===== config.mk =====
export PLATFORM = ihp-sg13g2
export DESIGN_NAME = md5_step_engine
export DESIGN_NICKNAME = d
export VERILOG_FILES = /design/src/rtl/md5_step_engine.sv
export SDC_FILE = /design/constraint.sdc
export NUM_CORES = 2
export LEC_CHECK = 0
export BUFFER_PORTS_ARGS = -buffer_cell sg13g2_buf_2
export CAP_MARGIN = 20
export CORE_ASPECT_RATIO = 1.5
export CORE_MARGIN = 20
export CORE_UTILIZATION = 28
export DETAILED_ROUTE_END_ITERATION = 10
export PLACE_DENSITY = 0.52
export SLEW_MARGIN = 10
export SYNTH_ARGS = -nofsm -noshare
export SYNTH_HDL_FRONTEND = slang
export SYNTH_SLANG_ARGS = --single-unit

===== constraint.sdc =====
create_clock -name clk -period 17.1 [get_ports clk]
set_clock_uncertainty 0.1 [all_clocks]
set_input_delay 2.565 -clock clk [delete_from_list [all_inputs] [get_ports clk]]
set_output_delay 2.565 -clock clk [all_outputs]
set_load 0.005 [all_outputs]

===== src/rtl/md5_step_engine.sv =====
// -----------------------------------------------------------------------------
// md5_step_engine
//
// Iterative MD5 compression core. One 512-bit message block is processed in
// 64 steps, one step per clock, followed by a single ADD cycle that folds the
// working registers back into the chaining value that came in with the block.
//
// The MD5 round function (F/G/H/I selected by a 2-bit select and fed with the
// current b/c/d working words) is modelled as a small combinational block
// inside this module; the step datapath drives its select and operands and
// consumes its f output.
//
// Ports
//   clk    in   1    single clock, all state updates on the rising edge
//   reset  in   1    synchronous, active-high reset
//   start  in   1    request to process one block, sampled only when idle
//   msg    in   512  message block, msg[32j+31:32j] = M[j], j = 0..15
//   h_in   in   128  chaining value: [31:0]=A [63:32]=B [95:64]=C [127:96]=D
//   busy   out  1    high from the accept edge through the ADD cycle
//   done   out  1    one-cycle pulse; h_out is valid from this cycle onward
//   h_out  out  128  updated chaining value, same packing as h_in
//
// Timing: start accepted at edge E0, steps 0..63 at edges E1..E64, done and
// h_out registered at E65. The engine is idle again in the done cycle, so a
// start held high there is accepted at the following edge.
// -----------------------------------------------------------------------------
module md5_step_engine (
  input  logic         clk,
  input  logic         reset,
  input  logic         start,
  input  logic [511:0] msg,
  input  logic [127:0] h_in,
  output logic         busy,
  output logic         done,
  output logic [127:0] h_out
);

  typedef enum logic [1:0] {
    ST_IDLE = 2'd0,
    ST_RUN  = 2'd1,
    ST_ADD  = 2'd2
  } state_e;

  // K[i] = floor(|sin(i+1)| * 2^32)
  localparam logic [31:0] K_TABLE [64] = '{
    32'hd76aa478, 32'he8c7b756, 32'h242070db, 32'hc1bdceee,
    32'hf57c0faf, 32'h4787c62a, 32'ha8304613, 32'hfd469501,
    32'h698098d8, 32'h8b44f7af, 32'hffff5bb1, 32'h895cd7be,
    32'h6b901122, 32'hfd987193, 32'ha679438e, 32'h49b40821,
    32'hf61e2562, 32'hc040b340, 32'h265e5a51, 32'he9b6c7aa,
    32'hd62f105d, 32'h02441453, 32'hd8a1e681, 32'he7d3fbc8,
    32'h21e1cde6, 32'hc33707d6, 32'hf4d50d87, 32'h455a14ed,
    32'ha9e3e905, 32'hfcefa3f8, 32'h676f02d9, 32'h8d2a4c8a,
    32'hfffa3942, 32'h8771f681, 32'h6d9d6122, 32'hfde5380c,
    32'ha4beea44, 32'h4bdecfa9, 32'hf6bb4b60, 32'hbebfbc70,
    32'h289b7ec6, 32'heaa127fa, 32'hd4ef3085, 32'h04881d05,
    32'hd9d4d039, 32'he6db99e5, 32'h1fa27cf8, 32'hc4ac5665,
    32'hf4292244, 32'h432aff97, 32'hab9423a7, 32'hfc93a039,
    32'h655b59c3, 32'h8f0ccc92, 32'hffeff47d, 32'h85845dd1,
    32'h6fa87e4f, 32'hfe2ce6e0, 32'ha3014314, 32'h4e0811a1,
    32'hf7537e82, 32'hbd3af235, 32'h2ad7d2bb, 32'heb86d391
  };

  // ---------------------------------------------------------------------------
  // State
  // ---------------------------------------------------------------------------
  state_e         state_q, state_d;
  logic [5:0]     step_q,  step_d;
  logic [31:0]    a_q, a_d;
  logic [31:0]    b_q, b_d;
  logic [31:0]    c_q, c_d;
  logic [31:0]    d_q, d_d;
  logic [511:0]   msg_q,   msg_d;    // block latched at accept
  logic [127:0]   h0_q,    h0_d;     // chaining value latched at accept
  logic [127:0]   h_out_q, h_out_d;
  logic           busy_q,  busy_d;
  logic           done_q,  done_d;

  // ---------------------------------------------------------------------------
  // Round-function interface: select plus b/c/d operands in, f out
  // ---------------------------------------------------------------------------
  logic [1:0]     rf_sel;
  logic [31:0]    rf_b, rf_c, rf_d;
  logic [31:0]    rf_f;

  assign rf_sel = step_q[5:4];
  assign rf_b   = b_q;
  assign rf_c   = c_q;
  assign rf_d   = d_q;

  always_comb begin
    case (rf_sel)
      2'd0:    rf_f = (rf_b & rf_c) | (~rf_b & rf_d);   // F
      2'd1:    rf_f = (rf_d & rf_b) | (~rf_d & rf_c);   // G
      2'd2:    rf_f = rf_b ^ rf_c ^ rf_d;               // H
      default: rf_f = rf_c ^ (rf_b | ~rf_d);            // I
    endcase
  end

  // ---------------------------------------------------------------------------
  // Step datapath
  // ---------------------------------------------------------------------------
  logic [3:0]     g_idx;       // message word index for this step
  logic [4:0]     shamt;       // left-rotate amount for this step
  logic [31:0]    msg_word;
  logic [31:0]    tmp_sum;
  logic [31:0]    tmp_rot;
  logic [31:0]    step_b;      // new b produced by this step

  // Message schedule. Only the low four bits of each product matter, so the
  // 6-bit arithmetic (mod 64) truncated to 4 bits gives the required mod 16.
  always_comb begin
    case (rf_sel)
      2'd0:    g_idx = step_q[3:0];
      2'd1:    g_idx = 4'(step_q * 6'd5 + 6'd1);
      2'd2:    g_idx = 4'(step_q * 6'd3 + 6'd5);
      default: g_idx = 4'(step_q * 6'd7);
    endcase
  end

  // Per-round shift amounts, cycling on step mod 4.
  always_comb begin
    case ({rf_sel, step_q[1:0]})
      4'b00_00: shamt = 5'd7;
      4'b00_01: shamt = 5'd12;
      4'b00_10: shamt = 5'd17;
      4'b00_11: shamt = 5'd22;
      4'b01_00: shamt = 5'd5;
      4'b01_01: shamt = 5'd9;
      4'b01_10: shamt = 5'd14;
      4'b01_11: shamt = 5'd20;
      4'b10_00: shamt = 5'd4;
      4'b10_01: shamt = 5'd11;
      4'b10_10: shamt = 5'd16;
      4'b10_11: shamt = 5'd23;
      4'b11_00: shamt = 5'd6;
      4'b11_01: shamt = 5'd10;
      4'b11_10: shamt = 5'd15;
      default:  shamt = 5'd21;
    endcase
  end

  assign msg_word = msg_q[{g_idx, 5'd0} +: 32];
  assign tmp_sum  = a_q + rf_f + K_TABLE[step_q] + msg_word;
  // shamt is never zero, so the right shift is always by 1..31.
  assign tmp_rot  = (tmp_sum << shamt) | (tmp_sum >> (6'd32 - {1'b0, shamt}));
  assign step_b   = b_q + tmp_rot;

  // ---------------------------------------------------------------------------
  // Next-state logic
  // ---------------------------------------------------------------------------
  // NOTE: every signal written here gets a default first, so no path through
  // the case statement leaves one unassigned and no latch is inferred.
  always_comb begin
    state_d = state_q;
    step_d  = step_q;
    a_d     = a_q;
    b_d     = b_q;
    c_d     = c_q;
    d_d     = d_q;
    msg_d   = msg_q;
    h0_d    = h0_q;
    h_out_d = h_out_q;
    busy_d  = busy_q;
    done_d  = 1'b0;                      // done is a single-cycle pulse

    case (state_q)
      ST_IDLE: begin
        if (start) begin
          msg_d   = msg;
          h0_d    = h_in;
          a_d     = h_in[31:0];
          b_d     = h_in[63:32];
          c_d     = h_in[95:64];
          d_d     = h_in[127:96];
          step_d  = 6'd0;
          busy_d  = 1'b1;
          state_d = ST_RUN;
        end
      end

      ST_RUN: begin
        a_d    = d_q;
        d_d    = c_q;
        c_d    = b_q;
        b_d    = step_b;
        step_d = step_q + 6'd1;          // wraps to 0 after step 63
        if (step_q == 6'd63) begin
          state_d = ST_ADD;
        end
      end

      ST_ADD: begin
        h_out_d = {h0_q[127:96] + d_q,
                   h0_q[95:64]  + c_q,
                   h0_q[63:32]  + b_q,
                   h0_q[31:0]   + a_q};
        done_d  = 1'b1;
        busy_d  = 1'b0;
        state_d = ST_IDLE;
      end

      default: begin
        state_d = ST_IDLE;
        busy_d  = 1'b0;
      end
    endcase
  end

  // ---------------------------------------------------------------------------
  // Registers
  // ---------------------------------------------------------------------------
  // NOTE: non-blocking assignments here so every register samples the values
  // that existed before the edge, independent of statement order.
  always_ff @(posedge clk) begin
    if (reset) begin
      // NOTE: the latched block and chaining value are ordinary flops, not a
      // RAM, so clearing them on reset is cheap and makes restart state exact.
      state_q <= ST_IDLE;
      step_q  <= 6'd0;
      a_q     <= 32'd0;
      b_q     <= 32'd0;
      c_q     <= 32'd0;
      d_q     <= 32'd0;
      msg_q   <= '0;
      h0_q    <= '0;
      h_out_q <= '0;
      busy_q  <= 1'b0;
      done_q  <= 1'b0;
    end else begin
      state_q <= state_d;
      step_q  <= step_d;
      a_q     <= a_d;
      b_q     <= b_d;
      c_q     <= c_d;
      d_q     <= d_d;
      msg_q   <= msg_d;
      h0_q    <= h0_d;
      h_out_q <= h_out_d;
      busy_q  <= busy_d;
      done_q  <= done_d;
    end
  end

  assign busy  = busy_q;
  assign done  = done_q;
  assign h_out = h_out_q;

endmodule


## Yosys cells after proc, flatten, opt, wreduce, memory -nomap -nowiden

Memory sizes are Yosys's and may differ from the RTL's. A register that Yosys moved wholly into a read port is not among the register bits.
Cells that the tools add are included.

| word-level totals | value |
|---|---|
| register bits | 906 |
| memory bits (read-only) | 2128 |
| bits of input ports | 643 |
| output and inout bits | 130 |
| word-level logic and storage cells | 83 |
| memories kept | 2 |

| operators by class | value |
|---|---|
| $add $sub $neg | 12 |
| multiply operators | 3 |
| $lt $le $gt $ge | 1 |
| equal/unequal tests | 7 |
| shift operators | 3 |
| muxes and demuxes | 22 |
| bitwise gates (word level) | 15 |
| reduce and logical (&&, ||, !) cells | 7 |

Memories:

| name | words | bits a word | rd ports | clocked after memory_dff | wr ports | line | RTL |
|---|---|---|---|---|---|---|---|
| (name not given) | 64 | 32 | 1 | 0 | 0 | 144 | `assign tmp_sum = a_q + rf_f + K_TABLE[step_q] + msg_word;` |
| (name not given) | 16 | 5 | 1 | 1 | 0 | 123 | `case ({rf_sel, step_q[1:0]})` |

Operators by type and width:

| cell | count |
|---|---|
| $shiftx 512x10->32 | 1 |
| $add 32x32->32 | 8 |
| $pmux 32 s2 | 4 |
| $mux 32 | 6 |
| $and 32x32->32 | 4 |
| $or 32x32->32 | 4 |
| $pmux 32 s3 | 1 |
| $xor 32x32->32 | 3 |
| $not 32->32 | 2 |
| $shl 32x5->32 | 1 |
| $shr 32x6->32 | 1 |
| $mul 6x3->4 const B | 2 |
| $pmux 4 s3 | 1 |
| $pmux 6 s2 | 1 |
| $mux 4 | 2 |
| $reduce_and 2->1 | 4 |
| $ge 7x7->1 const B | 1 |
| $not 6->7 | 1 |
| $add 6x1->6 const B | 1 |
| $eq 6x6->1 const B | 1 |
| $mul 6x2->4 const B | 1 |
| $mux 6 | 1 |
| $sub 6x5->6 const A | 1 |
| $add 4x1->4 const B | 1 |
| other kinds (11) | 17 |

## Logic depth before layout (Yosys ltp)

| logic depth | value |
|---|---|
| depth after elaboration | 11 |
| mapped depth | 60 |
| mapped depth without buffers | 40 |

## Worst setup path before layout

Ideal clock, no wire load.

| path | value |
|---|---|
| kind | reg2reg |
| start point | reg step_q[5] |
| end point | reg b_q[31] |
| setup time | 0.126 ns |
| arrival | 6.313 ns |
| data required time | 16.874 ns |
| path slack | 10.561 ns |
| stages on the path, launching flop included | 56 |
| buffers on the path | 15 |
| clock period less this slack | 6.539 ns |
| cell sequence | dfrbpq_1 buf_16 nor2b_1 buf_4 a221oi_1 buf_2 xnor2_1 buf_8 buf_8 buf_8 mux2_1 mux4_1 buf_2 nand4_1 nand4_1 nor2_2 mux2_1 a221oi_1 [20 not listed] a221oi_1 nor3_2 o21ai_1 a221oi_1 or4_1 buf_4 a221oi_1 o21ai_1 a221oi_1 buf_2 o21ai_1 a21o_1 buf_4 a21oi_1 a221oi_1 or3_1 a21o_1 a21oi_1 |

| on the way | value |
|---|---|
| word-level cells in the longest chain between the ends | 10 |
| elaborated cells between the ends (all ways) | 18 |
| those cells by class | add/sub (4); eq/ne (2); shift (3); mux (5); bitwise (2); reduce/logical (1); memory (1) |

RTL lines:

| item | line | RTL |
|---|---|---|
| from (decl) | 68 | `logic [5:0] step_q, step_d;` |
| from (signal assigned) | 232 | `step_q <= step_d;` |
| branches (longest 5 deep; another with $add 32x32->32) | - |  |
| $add 32x32->32 (*) | 144 |  |
| $shr 32x6->32 / $shl 32x5->32 (equally long branches) | 146 | `assign tmp_rot = (tmp_sum << shamt) \| (tmp_sum >> (6'd32 - {1'b0, shamt}));` |
| $or 32x32->32 (*) | 146 |  |
| $add 32x32->32 (*) | 147 | `assign step_b = b_q + tmp_rot;` |
| $pmux 32 s2 (*) | 167 | `case (state_q)` |
| to (signal assigned) | 222 | `b_q <= 32'd0;` |
| to (signal assigned) | 234 | `b_q <= b_d;` |
| to (decl) | 70 | `logic [31:0] b_q, b_d;` |

Mark *: on every way between the ends. The select of a mux whose other input is x is not followed.
A chain may end at the register's enable or synchronous reset.

## Final worst setup path

| path | value |
|---|---|
| start point | reg step_q[4] |
| end point | reg b_q[30] |

The elaborated chain is that of the path after synthesis.

==> results_dict.tcl <==
set metrics [dict create \
    synthToLayoutAreaGrowth_pct 11.65 \
    io_pins 773 \
    fin_area_sq_um 146500 \
    setup_viol 0 \
    final.setup.tns_ns 0 \
    synth_compound_area_share_pct 19.59 \
    grt_pass1_vias 71770 \
    max_freq_mhz 97.03 \
    min_period_over_period_pct 60.27 \
    slew_viol_final 0 \
    clock_sink_count 911 \
    cp.arrival_ns 10.48 \
    synth_mux_area_share_pct 5.566 \
    critPathKind "flop to flop" \
    netlist.area_leader.share_pct 34.01 \
    cp-start-kind "flop" \
    wl_metal3_mm 203.6 \
    post-route-min-period_ns 10.31 \
    place_area_sq_um 138800 \
    clock_latency_ns 0.42 \
    overflow 0 \
    grt_max_degree 9 \
    first_pass_iters 7 \
    use_metal4_pct 1.546 \
    yosysWarnings 1 \
    fin_cells 11330 \
    path_clk_slew_ns 0.04 \
    cts_setup_buffers 0 \
    synthSimpleGateAreaFrac_pct 24.74 \
    synth_comb_area_leader "simple AND/OR/NAND/NOR gates" \
    die-area_sq_um 526100 \
    tightest_slew_ns 1.199 \
    dp_hpwl_mm 391.2 \
    grtUsagemetal3_pct 17.21 \
    grtUsagemetal2_pct 25.22 \
    synth_xor_area_share_pct 5.266 \
    max_stage_delay_ns 0.47 \
    worst-path-max-fanout 8 \
    min-delay-start "busy" \
    n_tap_cell 0 \
    antenna_found_initial 14 \
    cts_made_buffers 156 \
    htreeDepth 5 \
    drc 0 \
    ctsHoldBuffers 0 \
    hold_end "busy" \
    final_layout_size_suffix_gt1_share_pct 8.909 \
    finalWirelength_mm 459.2 \
    port_buffers 772 \
    critPathBufInv 8 \
    cts-resized-gates 0 \
    cts_tree "done" \
    peakVddDrop_uv 3749 \
    fill_cells 31930 \
    core.rowCount 221 \
    grt.total_usage_pct 10.80 \
    final_common_cell "nand2_1" \
    rsz0062_at_grt "no" \
    drv_fanout 0 \
    cp.required_ns 17.28 \
    drv_cap 0 \
    detail_route.wl_per_cell_microns 40.54 \
    root_buffer "buf_16" \
    drtAntennaViolNets 0 \
    synth_cell_type_count 42 \
    p_leak_nw 20470 \
    synthTopCellsByArea "dfrbpq_1 34%, nand2_1 12%, a21oi_1 10%" \
    endpoint_kind "flop" \
    ys_ff_latch 911 \
    vias_per_cell 6.536 \
    reg2reg_depth 48 \
    reg2reg_to "b_q[30]" \
    synth_area_sq_um 131200 \
    cpMaxStageDelayCell "xnor2_1" \
    dominantRegCellSynth "dfrbpq_1" \
    finalNetCount 11960 \
    hold_viol_final 0 \
    die_x_microns 598.9 \
    layout_common_cells "2221 x nand2_1, 1466 x a21oi_1, 911 x dfrbpq_1, 911 x tiehi, 895 x buf_1" \
    num_vias 74030 \
    ys_seq_area_share_pct 34.01 \
    gp_congestion 0.6167 \
    fp.dieH_microns 878.4 \
    clockBufferDepth 4 \
    postSynthCellCount 9931 \
    placed_cells 11150 \
    first_iter_violations 6550 \
    r2r-start "step_q[4]" \
    syn_area_per_cell_sq_um 13.21 \
    holdPathStages 2 \
    grt_pass1_wl_mm 625.8 \
    synth_top_area_cell "dfrbpq_1" \
    outcome "completed" \
    crit_family "compound AO/OA/AOI/OAI gates" \
    wl_metal2_mm 213.2 \
    gr-max-usage-layer "Metal2" \
    initial_utilization_pct 28.11 \
    wl_metal4_mm 41.42 \
    p_per_area_nw_per_um2 48.80 \
    core_area_sq_um 466700 \
    slew_headroom_pct 52.19 \
    rrSetupSlack_ns 6.79 \
    hold_path.class "flop to flop" \
]
[stage by stage]
step	power [mW]	utilization [%]	hold slack [ns]	worst slack [ns]
6_report	7.149	31.39	0.1850	6.794
2_1_floorplan	4.391	-	0.1721	10.56
5_1_grt	7.392	31.39	0.2046	6.085
3_5_place_dp	4.899	29.73	0.1830	7.082
3_3_place_gp	4.900	29.73	0.1775	7.352
4_1_cts	7.106	31.39	0.1905	7.045
[layer usage]
metal / up-vias / share of wire (%)
Metal5: - / 0.19
Metal4: 81 / 9.0
Metal3: 3331 / 44
Metal1: 35930 / -
Metal2: 34690 / 46
[cells in the mapped netlist (all sizes together) (172+ instances only)]
library cell,instances
a21o,172
a21oi,1483
a221oi,193
buf,1354
dfrbpq,911
inv,301
mux2,182
nand2,2225
nand3,194
nor2,573
nor3,177
o21ai,604
xnor2,353
[cells by family (layout without fill, tap and decap cells)]
logic type      after synthesis  count (layout)
xor+xnor                    476             476
compound gates             2608            2608
mux                         287             287
buf+inv                    1655            2139
flops                       911             911
other cells                   1             912
simple gates               3993            3993
[tightest hold or removal path, stage by stage (launching register included)]
cell,delay (ns)
dfrbpq_1,0.17
a21oi_1,0.04
nor3_1,0.03
[how the worst max path moves through the flow]
stage | startpoint | slack, ns | endpoint | cells after the start
CTS | step_q[4] | 7.04 | b_q[31] | 48
floorplan | step_q[5] | 10.56 | b_q[31] | 55
global route | step_q[4] | 6.09 | b_q[31] | 48
global placement | step_q[5] | 7.35 | b_q[30] | 48
detailed placement | step_q[4] | 7.08 | b_q[31] | 48
finish | step_q[4] | 6.79 | b_q[30] | 48
[where the power goes]
group	internal, mW	total [mW]	switching, mW
combinational	0.625	1.76	1.13
sequential	3.04	3.15	0.112
clock	1.45	2.24	0.772
total	5.11	7.15	2.02
[registers in the layout, indices dropped and copies added, names as in the netlist, 5 cells and up]
signal  count
msg_q     512
step_q      6
h_out     128
b_q        32
a_q        32
d_q        32
h0_q      128
c_q        32
shamt       5
[final cells by class]
cell class                      instances  area (sq um)  area share (%)
Tie cell                              911          6612           4.513
Timing Repair Buffer                 1667         13500           9.214
Sequential cell                       911         44630           30.46
Antenna cell                            1         5.443        0.003715
Multi-Input combinational cell       7364         72390           49.41
Clock inverter                          1         10.89        0.007431
Clock buffer                          170          7711           5.264
Inverter                              301          1644           1.122
No activity file was read; power rests on OpenSTA's default activity.
